## src/rtl/round_sequencer.sv

```systemverilog
// Round/turn/score sequencer for SpyMangler: arms P1, clears and times P2, tallies score.
// Optional ROUND_SEQUENCER_SUDDEN_DEATH_EN: tied games continue with extra rounds.
module round_sequencer #(
  parameter int unsigned TURN_SECONDS = 30,
  parameter int unsigned NUM_ROUNDS   = 3,
  parameter int unsigned RESULT_TICKS = 2
) (
  input  logic       clock,
  input  logic       resetn,
  input  logic       tick,
  input  logic       start,
  input  logic       p1_done,
  input  logic       p2_done,
  input  logic       p2_correct,
  output logic       p1_enable,
  output logic       p2_enable,
  output logic       p2_clear_n,
  output logic [2:0] phase,
  output logic [7:0] time_left,
  output logic [3:0] round,
  output logic [3:0] score1,
  output logic [3:0] score2,
  output logic [1:0] winner
);

  typedef enum logic [2:0] {
    StIdle     = 3'd0,
    StP1Turn   = 3'd1,
    StP2Clear  = 3'd2,
    StP2Turn   = 3'd3,
    StRoundEnd = 3'd4,
    StGameOver = 3'd5
  } state_e;

  localparam logic [7:0] TurnLoad  = 8'(TURN_SECONDS);
  localparam logic [3:0] LastRound = 4'(NUM_ROUNDS);
  localparam logic [3:0] HoldLoad  = 4'(RESULT_TICKS);

  state_e     r_state,     w_state_next;
  logic [7:0] r_time_left, w_time_left_next;
  logic [3:0] r_round,     w_round_next;
  logic [3:0] r_score1,    w_score1_next;
  logic [3:0] r_score2,    w_score2_next;
  logic [1:0] r_winner,    w_winner_next;
  logic [3:0] r_hold,      w_hold_next;

  logic r_start_prev, r_p1_prev, r_p2_prev;
  logic w_start_edge, w_p1_edge, w_p2_edge;

  function automatic logic [3:0] sat_inc(input logic [3:0] v);
    return (v == 4'hF) ? v : v + 4'd1;
  endfunction

  function automatic logic [1:0] judge(input logic [3:0] s1, input logic [3:0] s2);
    if (s1 > s2) return 2'b01;
    if (s2 > s1) return 2'b10;
    return 2'b11;
  endfunction

  // Edge registers reset high so a key held through reset never fires.
  always_ff @(posedge clock or negedge resetn) begin
    if (!resetn) begin
      r_start_prev <= 1'b1;
      r_p1_prev    <= 1'b1;
      r_p2_prev    <= 1'b1;
    end else begin
      r_start_prev <= start;
      r_p1_prev    <= p1_done;
      r_p2_prev    <= p2_done;
    end
  end

  assign w_start_edge = start & ~r_start_prev;
  assign w_p1_edge    = p1_done & ~r_p1_prev;
  assign w_p2_edge    = p2_done & ~r_p2_prev;

  always_ff @(posedge clock or negedge resetn) begin
    if (!resetn) begin
      r_state     <= StIdle;
      r_time_left <= 8'd0;
      r_round     <= 4'd0;
      r_score1    <= 4'd0;
      r_score2    <= 4'd0;
      r_winner    <= 2'b00;
      r_hold      <= 4'd0;
    end else begin
      r_state     <= w_state_next;
      r_time_left <= w_time_left_next;
      r_round     <= w_round_next;
      r_score1    <= w_score1_next;
      r_score2    <= w_score2_next;
      r_winner    <= w_winner_next;
      r_hold      <= w_hold_next;
    end
  end

  always_comb begin
    w_state_next     = r_state;
    w_time_left_next = r_time_left;
    w_round_next     = r_round;
    w_score1_next    = r_score1;
    w_score2_next    = r_score2;
    w_winner_next    = r_winner;
    w_hold_next      = r_hold;

    case (r_state)
      StIdle, StGameOver: begin
        if (w_start_edge) begin
          w_round_next     = 4'd1;
          w_score1_next    = 4'd0;
          w_score2_next    = 4'd0;
          w_winner_next    = 2'b00;
          w_time_left_next = TurnLoad;
          w_state_next     = StP1Turn;
        end
      end

      StP1Turn: begin
        // A done edge wins over a simultaneous expiring tick.
        if (w_p1_edge) begin
          w_state_next = StP2Clear;
        end else if (tick) begin
          if (r_time_left <= 8'd1) begin
            w_time_left_next = 8'd0;
            w_score2_next    = sat_inc(r_score2);
            w_hold_next      = HoldLoad;
            w_state_next     = StRoundEnd;
          end else begin
            w_time_left_next = r_time_left - 8'd1;
          end
        end
      end

      StP2Clear: begin
        w_time_left_next = TurnLoad;
        w_state_next     = StP2Turn;
      end

      StP2Turn: begin
        if (w_p2_edge) begin
          if (p2_correct) w_score2_next = sat_inc(r_score2);
          else            w_score1_next = sat_inc(r_score1);
          w_hold_next  = HoldLoad;
          w_state_next = StRoundEnd;
        end else if (tick) begin
          if (r_time_left <= 8'd1) begin
            w_time_left_next = 8'd0;
            w_score1_next    = sat_inc(r_score1);
            w_hold_next      = HoldLoad;
            w_state_next     = StRoundEnd;
          end else begin
            w_time_left_next = r_time_left - 8'd1;
          end
        end
      end

      StRoundEnd: begin
        if (tick) begin
          if (r_hold <= 4'd1) begin
            w_hold_next = 4'd0;
            if (r_round >= LastRound) begin
`ifdef ROUND_SEQUENCER_SUDDEN_DEATH_EN
              if (r_score1 == r_score2) begin
                w_round_next     = sat_inc(r_round);
                w_time_left_next = TurnLoad;
                w_state_next     = StP1Turn;
              end else begin
                w_winner_next = judge(r_score1, r_score2);
                w_state_next  = StGameOver;
              end
`else
              w_winner_next = judge(r_score1, r_score2);
              w_state_next  = StGameOver;
`endif
            end else begin
              w_round_next     = r_round + 4'd1;
              w_time_left_next = TurnLoad;
              w_state_next     = StP1Turn;
            end
          end else begin
            w_hold_next = r_hold - 4'd1;
          end
        end
      end

      default: w_state_next = StIdle;
    endcase
  end

  assign p1_enable  = (r_state == StP1Turn);
  assign p2_enable  = (r_state == StP2Turn);
  assign p2_clear_n = (r_state != StP2Clear);
  assign phase      = r_state;
  assign time_left  = r_time_left;
  assign round      = r_round;
  assign score1     = r_score1;
  assign score2     = r_score2;
  assign winner     = r_winner;

endmodule

```

## config.mk

```make
export PLATFORM = asap7
export DESIGN_NAME = round_sequencer
export DESIGN_NICKNAME = d
export VERILOG_FILES = /design/src/rtl/round_sequencer.sv
export SDC_FILE = /design/constraint.sdc
export NUM_CORES = 1
export LEC_CHECK = 0
export ABC_AREA = 1
export CAP_MARGIN = 20
export CORE_ASPECT_RATIO = 0.75
export CORE_MARGIN = 0.5
export CORE_UTILIZATION = 24
export CORNER = BC
export DETAILED_ROUTE_END_ITERATION = 10
export DONT_BUFFER_PORTS = 1
export HOLD_SLACK_MARGIN = 10.0
export PLACE_DENSITY = 0.41
export SYNTH_ARGS = -nofsm -noshare
export SYNTH_HDL_FRONTEND = slang
export SYNTH_SLANG_ARGS = --single-unit
```

## constraint.sdc

```tcl
# times in ps, capacitances in fF
create_clock -name clock -period 570 [get_ports clock]
set_input_delay 28.5 -clock clock [delete_from_list [all_inputs] [get_ports clock]]
set_output_delay 28.5 -clock clock [all_outputs]
set_load 2 [all_outputs]
```

==> summary.md, run 1 <==
| Metric | Value |
|---|---|
| Netlist Area Pre-Place | `37.3 µm²` |
| Max rail drop VDD | `between 0.002 and 0.003 V` |
| Clock root cell | `BUFx4` |
| Pin count of the biggest net entering global routing | `33` |
| Reg2Reg Setup Slack | `roughly 320 ps` |
| Req. time, crit path | `599 ps` |
| Slew Limit Fails | `0` |
| Avg Cell Area, Syn | `0.129 µm²` |
| RSZ-0062 raised after global routing | `false` |
| Place WS | `320 ps` |
| Total power | `slightly above 600 µW` |
| Routed via count | `2508` |
| Outcome | `finished, final reports clean` |
| Share of cells above drive strength 1 | `21.1%` |
| TritonCTS clock tree | `built` |
| Final hold vios | `0` |
| RePlAce Congestion | `around 0.53` |
| Initial Utilization | `24.8%` |
| Max frequency | `between 3000 and 4000 MHz` |
| Sequential area share after synthesis | `32.5%` |
| Leak | `21.5 nW` |
| Max-cap violation count | `0` |
| Clk Latency, worst-skew pair | `42 ps` |
| Final Cycle Share | `44.1%` |
| Max incr delay on CP | `68 ps` |
| Worst hold path class | `input pin to flip-flop` |
| DR iter-0 viols | `20` |
| Crit Path Max Fanout | `18` |
| CP Cell Sequence | `INVx4, NOR2x2, NAND2x2, AO21x2, NAND2x2, OR2x2, AND2x2` |
| Relative slew slack | `about 64%` |
| H-tree Lvls | `2` |
| Skew final | `3.21 ps` |
| Setup crit end kind | `flip-flop` |
| CTS clk-pin slew, worst paths | `17 ps` |
| Reg-to-Reg Start | `phase[0]` |
| Via/cell ratio | `approximately 6.0` |
| Hold_sp | `tick` |
| Placed Cells incl. Taps | `roughly 400` |
| Number of nets with antenna violations after routing | `0` |
| Synth cell types | `30` |
| Antenna Diode Count | `0` |
| CTS Sinks | `32` |
| Mapped Cells | `290` |
| Pwr dens | `around 14000 nW/µm²` |
| Gr ovfl total | `0` |
| Die Ht | `11.8 µm` |
| Critical Path Start Type | `flip-flop` |
| Post_cts resized | `0` |
| Final core occ | `28.1%` |
| Post-route minimum period | `251 ps` |
| Cell mode on critical path | `NAND2x2` |
| WL per Instance | `1.93 µm` |
| Number of CTS-inserted buffers | `5` |
| Hold EP | `phase[0]` |
| Worst Hold Depth | `3` |
| Arr. time, crit path | `280 ps` |
| Worst setup margin | `319 ps` |
| Commonest cells after routing, fill and taps aside | `41 x INVx1, 41 x OAI21x1, 40 x NAND2x1` |
| DRC | `0` |
| Fin nets | `343` |
| Setup TNS | `0 ps` |
| Chip width | `approximately 15 µm` |
| PortBufs | `0` |
| Non-Filler Instances | `415` |
| Area Growth Syn to Fin | `13.7%` |
| Vias in the first global route | `between 2000 and 2500` |
| Overall Global Routing Usage | `5.62%` |
| Drt total wl | `799 µm` |
| DP HPWL | `628 µm` |
| Row cnt | `39` |
| YS warnings | `1` |
| First-pass GRT wire length | `~1300 µm` |
| Critical path's slowest cell | `DFFASRHQNx1` |
| Clock Path Buffers | `2` |
| Fillcell total | `just under 700` |
| Final setup fails | `0` |
| IO Pins | `35` |
| Total core area | `151 µm²` |
| Drt first pass iters | `2` |
| Depth of the most critical reg-to-reg path | `7` |
| Crit Path Category | `flip-flop to flip-flop` |
| Die footprint | `182 µm²` |
| Worst-margin pin slew | `116 ps` |
| FF-to-FF End | `round[2]` |
| Synth Register Bits | `32` |
==> area by class of cell <==
cell class / instances / area [µm²] / share of cell area [%]
clock buffer: 8 / 1.15 / 2.72
inverter: 47 / 2.22 / 5.23
multi-input combinational: 204 / 22.2 / 52.4
tie: 32 / 1.40 / 3.30
tap: 78 / 2.27 / 5.36
timing repair buffer: 14 / 1.02 / 2.41
sequential: 32 / 12.1 / 28.6
==> cell usage after synthesis <==
cell / count / share of area [%]
OAI21x1: 41 / 13
OR3x1: 2 / 0.47
INVx1: 41 / 4.8
XNOR2x2: 4 / 1.7
AOI22x1: 1 / 0.39
AOI21x1: 12 / 3.8
AND2x2: 12 / 2.8
AO21x2: 1 / 0.27
AO21x1: 11 / 2.6
NOR3x1: 5 / 2.2
NOR3x2: 1 / 0.78
MAJx2: 2 / 0.70
OA21x2: 6 / 1.6
INVx4: 2 / 0.47
OR2x2: 5 / 1.2
NAND2x2: 5 / 2.0
NOR2x1: 32 / 7.5
DFFASRHQNx1: 32 / 33
TIEHIx1: 1 / 0.12
BUFx2: 1 / 0.20
INVx3: 1 / 0.20
XOR2x2: 6 / 2.6
AO221x1: 1 / 0.39
BUFx3: 2 / 0.47
BUFx6f: 3 / 1.2
AND3x1: 4 / 0.94
NAND3x1: 12 / 5.2
NOR2x2: 1 / 0.39
INVx2: 3 / 0.47
NAND2x1: 40 / 9.4
==> layer usage <==
metal | wire length, µm | GRT usage (%) | part of all wire (%)
M7 | 0 | 0 | 0
M6 | 0 | 0 | 0
M5 | 35 | 1.76 | 4.4
M4 | 58 | 1.94 | 7.3
M3 | 331 | 9.39 | 41
M2 | 374 | 14.6 | 47
==> flip-flops by register name, summed over array words and instances, names as in the netlist <==
name and flops:
r_hold 4, r_p2_prev 1, winner 2, round 4, r_p1_prev 1, r_start_prev 1, score2 4, phase 3
time_left 8, score1 4
==> critical path, delay by kind of cell (launching register included) <==
kind / cells / cell delay, ps
AO/OA/AOI/OAI: 1 / 27
AND/OR/NAND/NOR: 5 / 119
buffers and inverters: 1 / 16
flip-flops: 1 / 68
==> report_power, final <==
part / switching, mW / total, mW / internal, mW
clock: 0.0322 / 0.0845 / 0.0523
sequential: 0.0341 / 0.135 / 0.101
combinational: 0.259 / 0.388 / 0.128
total: 0.326 / 0.607 / 0.282
==> worst max path at each step <==
stage          startpoint           end
6_report         phase[0]      round[2]
3_3_place_gp     phase[0]  time_left[1]
3_5_place_dp     phase[0]  time_left[2]
5_1_grt          phase[0]  time_left[2]
2_1_floorplan    phase[0]      round[0]
4_1_cts          phase[0]  time_left[2]
==> per-stage QoR <==
stage / instance area, µm² / hold WS (ps)
global route: 42.4 / 11.5
CTS: 42.4 / 10.5
floorplan: 38.7 / 2.71
finish: 42.4 / 11.6
detailed placement: 40.2 / 12.3
global placement: 40.2 / 12.3
==> kinds of logic (layout without fill, tap and decap cells) <==
kind of cell | after synthesis | after routing | synth area share, %
AND/OR/NAND/NOR | 119 | 119 | 32.7
AO/OA/AOI/OAI | 73 | 73 | 21.9
buffers and inverters | 53 | 69 | 7.78
flip-flops | 32 | 32 | 32.5
XOR/XNOR | 10 | 10 | 4.30
adder cells (fa/ha/maj) | 2 | 2 | 0.704
other | 1 | 32 | 0.117
==> what timing repair did <==
item                                   4_1_cts  5_1_grt
setup endpoints to repair                    0        0
hold buffers                                14        0
setup buffers                                0        0
endpoints found under the hold margin       35        0
No activity file was read; power rests on OpenSTA's default activity.
==> run 2, diff against run 1 <==
--- a/config.mk
+++ b/config.mk
@@ -14,7 +14,7 @@
 export DETAILED_ROUTE_END_ITERATION = 10
 export DONT_BUFFER_PORTS = 1
 export HOLD_SLACK_MARGIN = 10.0
-export PLACE_DENSITY = 0.41
+export PLACE_DENSITY = 0.42
 export SYNTH_ARGS = -nofsm -noshare
 export SYNTH_HDL_FRONTEND = slang
 export SYNTH_SLANG_ARGS = --single-unit
==> constraint.sdc (replaced) <==
# times in ps, capacitances in fF
create_clock -name clock -period 210 [get_ports clock]
set_input_delay 10.5 -clock clock [delete_from_list [all_inputs] [get_ports clock]]
set_output_delay 10.5 -clock clock [all_outputs]
set_load 2 [all_outputs]
==> run 2 against run 1 <==
Net effect: power grew to 2.9 times the previous value; setup slack lost 310 ps; cell count grew 8.4%; largest power group unchanged; sequential power grew to 2.5 times the previous value; critical endpoint is now time_left[7]; combinational power grew to 3.2 times the previous value.
==> summary.md, run 2 (same netlist as run 1, synthesis figures left out) <==
| Metric | Value |
|---|---|
| Outcome | `finished, final reports clean` |
| Row cnt | `39 (unchanged)` |
| Number of CTS-inserted buffers | `5 (unchanged)` |
| Clock Path Buffers | `2 (unchanged)` |
| Worst Hold Depth | `6 (+3)` |
| Setup crit end kind | `flip-flop` |
| Final setup fails | `0 (unchanged)` |
| Total core area | `151 µm² (unchanged)` |
| Clk Latency, worst-skew pair | `42 ps (about the same)` |
| Commonest cells after routing, fill and taps aside | `41 x INVx1, 41 x OAI21x1, 39 x NAND2x1` |
| Place WS | `9.48 ps (-311 ps)` |
| Hold EP | `score1[1]` |
| M3 routed WL | `357 µm (+7.9%)` |
| Via/cell ratio | `5.98 (-1.1%)` |
| RSZ-0062 raised after global routing | `false` |
| Crit Path Category | `flip-flop to flip-flop` |
| RePlAce Congestion | `0.543 (+1.6%)` |
| PortBufs | `0 (unchanged)` |
| Reg2Reg Setup Slack | `7 ps (-312 ps)` |
| Vias in the first global route | `2502 (+8.5%)` |
| Number of nets with antenna violations after routing | `0 (unchanged)` |
| Crit path from | `phase[2]` |
| TritonCTS clock tree | `built` |
| Antenna Diode Count | `0 (unchanged)` |
| Relative slew slack | `67.3% (+3.7 points)` |
| Critical Path Start Type | `flip-flop` |
| Setup TNS | `0 ps (unchanged)` |
| IO Pins | `35 (unchanged)` |
| Final hold vios | `0 (unchanged)` |
| Pin count of the biggest net entering global routing | `30 (-9.1%)` |
| Largest register FFs | `8 (unchanged)` |
| DRC | `0 (unchanged)` |
| Worst-margin pin slew | `105 ps (-11.7 ps)` |
| Reg-to-Reg Start | `phase[2]` |
| Slew Limit Fails | `0 (unchanged)` |
| First-pass GRT wire length | `1310 µm (+4.0%)` |
| Die Ht | `11.8 µm (unchanged)` |
| Smallest hold slack | `12.7 ps (+1.09 ps)` |
| Worst hold path class | `input pin to flip-flop` |
| Gr ovfl total | `0 (unchanged)` |
| Leak | `23.9 nW (+11%)` |
| Max-cap violation count | `0 (unchanged)` |
| Sequential cell area | `12.1 µm² (unchanged)` |
| Skew final | `2.81 ps (-0.403 ps)` |
| Max rail drop VDD | `0.00642 V (+150%)` |
| Req. time, crit path | `239 ps (-361 ps)` |
| Share of cells above drive strength 1 | `28.8% (+7.7 points)` |
| Post-route minimum period | `203 ps (-48.2 ps)` |
| Routed via count | `2689 (+7.2%)` |
| Chip width | `15.4 µm (unchanged)` |
| Multi-input gate area | `22.3 µm² (+0.26%)` |
| Final Cycle Share | `96.7% (+53 points)` |
| Fin nets | `378 (+10%)` |
| Drt total wl | `815 µm (+2.0%)` |
| Highest routed layer | `M5` |
| Overall Global Routing Usage | `5.83% (+0.21 points)` |
| Hold_sp | `start` |
| FF-to-FF End | `time_left[7]` |
| Depth of the most critical reg-to-reg path | `9 (+2)` |
| Drt first pass iters | `2 (unchanged)` |
| Post-CTS Setup Inserts | `0 (unchanged)` |
| DR iter-0 viols | `35 (+75%)` |
| Clock root cell | `BUFx4` |
| Placed Cells incl. Taps | `417 (+6.1%)` |
| Area Growth Syn to Fin | `21.1%` |
| WL per Instance | `1.81 µm (-5.9%)` |
| H-tree Lvls | `2 (unchanged)` |
| Non-Filler Instances | `450 (+8.4%)` |
| M4 WL | `50 µm (-14%)` |
| Worst setup margin | `6.97 ps (-312 ps)` |
| CTS clk-pin slew, worst paths | `16 ps (about the same)` |
| CTS Sinks | `32 (unchanged)` |
| Initial Utilization | `24.8% (unchanged)` |
| Wl on M2 | `384 µm (+2.7%)` |
| Arr. time, crit path | `232 ps (-49 ps)` |
| Fillcell total | `710 (+3.8%)` |
| Die footprint | `182 µm² (unchanged)` |
| Crit Path Max Fanout | `9 (-9)` |
| Pwr dens | `38500 nW/µm² (+170%)` |
| Max frequency | `4930 MHz (+24%)` |
| DP HPWL | `641 µm (+2.0%)` |
run 2: how the worst max path moves through the flow:
stage,end,cells after the start
finish,time_left[7],9
global route,time_left[7],9
CTS,p1_enable,5
detailed placement,time_left[7],8
global placement,time_left[7],8
floorplan,round[0],9
run 2: layout make-up:
cell class | instances | area share, %
tie | 32 | 3.10
tap | 78 | 5.04
inverter | 47 | 4.91
multi-input combinational | 204 | 49.3
sequential | 32 | 26.9
clock buffer | 8 | 1.84
timing repair buffer | 49 | 8.94
run 2: worst max-delay path, stage by stage, from the launching register on:
cell	delay [ps]
DFFASRHQNx1	40
BUFx3	22
INVx4	13
OAI21x1	16
NOR3x1	14
INVx1	12
NAND2x2	23
BUFx3	26
NOR2x1	12
AOI21x1	10
run 2: layer usage:
metal / track usage [%] / vias up
M3: 10.1 / 101
M7: 0 / -
M1: - / 1046
M2: 15.3 / 1510
M4: 1.75 / 32
M6: 0 / 0
M5: 1.48 / 0
run 2: timing repair:
| item | CTS | global route |
|---|---|---|
| setup endpoints to repair | 0 | 1 |
| resized for setup | 0 | 1 |
| hold buffers | 25 | 0 |
| endpoints found under the hold margin | 58 | 0 |
run 2: through the flow:
step	cell area, µm²	total power, mW	util [%]
finish	45.2	1.74	30.0
floorplan	38.7	1.35	-
global placement	42.5	1.57	28.2
global route	45.2	1.82	30.0
detailed placement	42.5	1.56	28.2
CTS	45.1	1.76	29.9
run 2: power breakdown:
part | switching (mW) | total [mW] | internal, mW
clock | 0.0824 | 0.173 | 0.0904
combinational | 0.766 | 1.23 | 0.462
sequential | 0.0650 | 0.339 | 0.274
total | 0.913 | 1.74 | 0.827
==> run 3, diff against run 2 <==
--- a/config.mk
+++ b/config.mk
@@ -8,11 +8,12 @@
 export ABC_AREA = 1
 export CAP_MARGIN = 20
 export CORE_ASPECT_RATIO = 0.75
-export CORE_MARGIN = 0.5
+export CORE_MARGIN = 3
 export CORE_UTILIZATION = 24
 export CORNER = BC
 export DETAILED_ROUTE_END_ITERATION = 10
 export DONT_BUFFER_PORTS = 1
+export GPL_TIMING_DRIVEN = 0
 export HOLD_SLACK_MARGIN = 10.0
 export PLACE_DENSITY = 0.42
 export SYNTH_ARGS = -nofsm -noshare
==> run 3 against run 2 <==
Net effect: non-clock buffer count is 3 lower; sequential cell count stayed put; critical endpoint is now round[0]; maximum frequency hardly changed; setup slack hardly changed; clock-buffer cell count stayed put; via count is 1.7% lower; register-to-register slack hardly changed; critical path type unchanged; sequential share of layout area is 0.21 points lower; die area is 89% higher; clock power hardly changed; largest power group unchanged; clock skew is 0.70 ps lower.
==> summary.md, run 3 (same netlist as run 1, synthesis figures left out) <==
| Metric | Value |
|---|---|
| Reg2Reg Setup Slack | `7 ps (about the same)` |
| Multi-input gate area | `22.6 µm² (+1.4%)` |
| Clock Path Buffers | `2 (unchanged)` |
| IO Pins | `35 (unchanged)` |
| CP Cell Sequence | `BUFx6f, INVx5, NOR2x2, BUFx3, NOR3x1, INVx2, NAND2x2, BUFx4f, OAI21x1, OAI21x1` |
| CTS clk-pin slew, worst paths | `16 ps (about the same)` |
| Final setup fails | `0 (unchanged)` |
| Fillcell total | `745 (+4.9%)` |
| Share of cells above drive strength 1 | `29.5% (+0.78 points)` |
| RSZ-0062 raised after global routing | `true` |
| Max incr delay on CP | `44 ps (+4 ps)` |
| Clk Latency, worst-skew pair | `42 ps (about the same)` |
| Via/cell ratio | `5.91 (-1.1%)` |
| Max rail drop VDD | `0.00704 V (+9.7%)` |
| DR iter-0 viols | `38 (+8.6%)` |
| Chip width | `20.4 µm (+32%)` |
| Outcome | `finished, final reports clean` |
| Depth of the most critical reg-to-reg path | `10 (+1)` |
| CTS Sinks | `32 (unchanged)` |
| M2 usage in global routing | `7.54% (-7.7 points)` |
| Place WS | `-7.29 ps (-16.8 ps)` |
| Critical Path Start Type | `flip-flop` |
| Flop pwr share | `18.8% (-0.7 points)` |
| Total core area | `151 µm² (+0.38%)` |
| Commonest cells after routing, fill and taps aside | `41 x OAI21x1, 40 x INVx1, 40 x NAND2x1, 32 x DFFASRHQNx1, 32 x TIEHIx1` |
| Top Usage Layer GRT | `M2` |
| Smallest hold slack | `12.6 ps (-0.109 ps)` |
| Post-route minimum period | `203 ps (-0.0205 ps)` |
| WL per Instance | `2.07 µm (+14%)` |
| Pwr dens | `39400 nW/µm² (+2.2%)` |
| Final Cycle Share | `96.7% (about the same)` |
| Net Sw Power | `941 µW (+3.0%)` |
| Arr. time, crit path | `232 ps (about the same)` |
| Overall Global Routing Usage | `3.33% (-2.5 points)` |
| Initial Utilization | `24.7% (-0.093 points)` |
| Die footprint | `343 µm² (+89%)` |
| M4 GRT Util | `1.28% (-0.47 points)` |
| Setup TNS | `0 ps (unchanged)` |
| Vias in the first global route | `2440 (-2.5%)` |
| Crit Path Category | `flip-flop to flip-flop` |
| Max frequency | `4930 MHz (about the same)` |
| Final core occ | `30.1% (+0.13 points)` |
| Pin count of the biggest net entering global routing | `30 (unchanged)` |
| Power share of the combinational group | `71.6% (+1.0 points)` |
| Relative slew slack | `67.2% (-0.081 points)` |
| Antenna Diode Count | `0 (unchanged)` |
| Worst-margin pin slew | `105 ps (+0.260 ps)` |
| Commonest non-fill, non-tap cell in the layout | `OAI21x1` |
| Largest register FFs | `8 (unchanged)` |
| Cell mode on critical path | `OAI21x1` |
| Internal power | `852 µW (+3.0%)` |
| Fin nets | `375 (-0.79%)` |
| FF-to-FF End | `round[0]` |
| Sequential cell area | `12.1 µm² (unchanged)` |
| PortBufs | `0 (unchanged)` |
| M3 usage | `6.17% (-3.9 points)` |
| DP HPWL | `704 µm (+9.8%)` |
| Leak | `24.3 nW (+1.5%)` |
| Critical path's slowest cell | `DFFASRHQNx1` |
| Number of CTS-inserted buffers | `5 (unchanged)` |
| Die Ht | `16.8 µm (+42%)` |
| Clock root cell | `BUFx4` |
| Drt first pass iters | `4 (+2)` |
| Row cnt | `39 (unchanged)` |
| Sw Ratio | `52.5% (about the same)` |
| Reg-to-Reg Start | `phase[0]` |
| Gr ovfl total | `0 (unchanged)` |
| Clock power frac | `9.6% (-0.3 points)` |
| TritonCTS clock tree | `built` |
| DRC | `0 (unchanged)` |
| Max-cap violation count | `0 (unchanged)` |
| Req. time, crit path | `239 ps (about the same)` |
| Area Growth Syn to Fin | `22.1%` |
| Worst setup margin | `6.99 ps (+0.0205 ps)` |
| Worst hold path class | `input pin to flip-flop` |
| CP Capture Point | `round[0]` |
| Slew Limit Fails | `0 (unchanged)` |
| RePlAce Congestion | `0.511 (-5.8%)` |
| Crit Path Max Fanout | `8 (-1)` |
| Number of nets with antenna violations after routing | `0 (unchanged)` |
| First-pass GRT wire length | `1390 µm (+6.1%)` |
| Drt total wl | `925 µm (+13%)` |
| Final hold vios | `0 (unchanged)` |
| H-tree Lvls | `2 (unchanged)` |
| Crit path from | `phase[0]` |
| Skew final | `2.11 ps (-0.697 ps)` |
| Routed via count | `2643 (-1.7%)` |
| Setup crit end kind | `flip-flop` |
==> run 3: cell count changes in the layout (fill, tap and decap cells not counted), sizes merged <==
cell	delta
BUF	-3
==> run 3: through the flow <==
| step | cell area [µm²] | power, mW | std cells |
|---|---|---|---|
| final | 45.5 | 1.79 | 447 |
| after global routing | 45.5 | 1.88 | 447 |
| after CTS | 44.2 | 1.72 | 437 |
| after detailed placement | 40.9 | 1.48 | 399 |
| after global placement | 40.9 | 1.48 | 399 |
| after floorplan | 38.7 | 1.35 | 321 |
==> run 3: layout make-up <==
class | instances | share of cell area (%)
Inverter | 47 | 4.93
Buffer | 6 | 1.63
Clock buffer | 8 | 1.83
Multi-Input combinational cell | 204 | 49.6
Sequential cell | 32 | 26.6
Timing Repair Buffer | 40 | 7.30
Tie cell | 32 | 3.07
Tap cell | 78 | 5.00
==> run 3: routing by layer <==
| metal | vias to the layer above | wire length [µm] | share of wire, % |
|---|---|---|---|
| M3 | 81 | 418 | 45 |
| M6 | 0 | 0 | 0 |
| M2 | 1490 | 418 | 45 |
| M7 | - | 0 | 0 |
| M4 | 33 | 50 | 5.4 |
| M1 | 1039 | - | - |
| M5 | 0 | 37 | 4.0 |
==> run 3: timing repair <==
item | CTS | global route
resized for setup | 1 | 10
setup buffers | 4 | 9
pin swaps | 2 | 9
endpoints found under the hold margin | 57 | 0
cloned | 0 | 1
endpoints found under the setup margin | 23 | 19
hold buffers | 26 | 0
==> run 3: power by group through the flow <==
stage               sequential, mW  clock (mW)  combinational, mW
floorplan                    0.335           0               1.02
global placement             0.342           0               1.14
detailed placement           0.342           0               1.14
CTS                          0.337       0.179               1.20
global route                 0.342       0.187               1.36
finish                       0.337       0.173               1.28
==> run 3: worst min path at each step <==
stage / startpoint / end / slack [ps] / cells after the start
detailed placement: start / r_start_prev / 0.7 / 0
finish: p2_done / score2[1] / 13 / 6
floorplan: resetn / r_p1_prev / -15 / 0
global placement: resetn / score1[3] / 0.5 / 0
CTS: p2_done / score2[2] / 12 / 6
global route: p2_done / score2[2] / 13 / 6
==> run 3: critical path: cells and delay by family (launching register included) <==
kind / cells / cell delay, ps
AO/OA/AOI/OAI: 2 / 16
buffers and inverters: 5 / 77
flip-flops: 1 / 44
AND/OR/NAND/NOR: 3 / 47
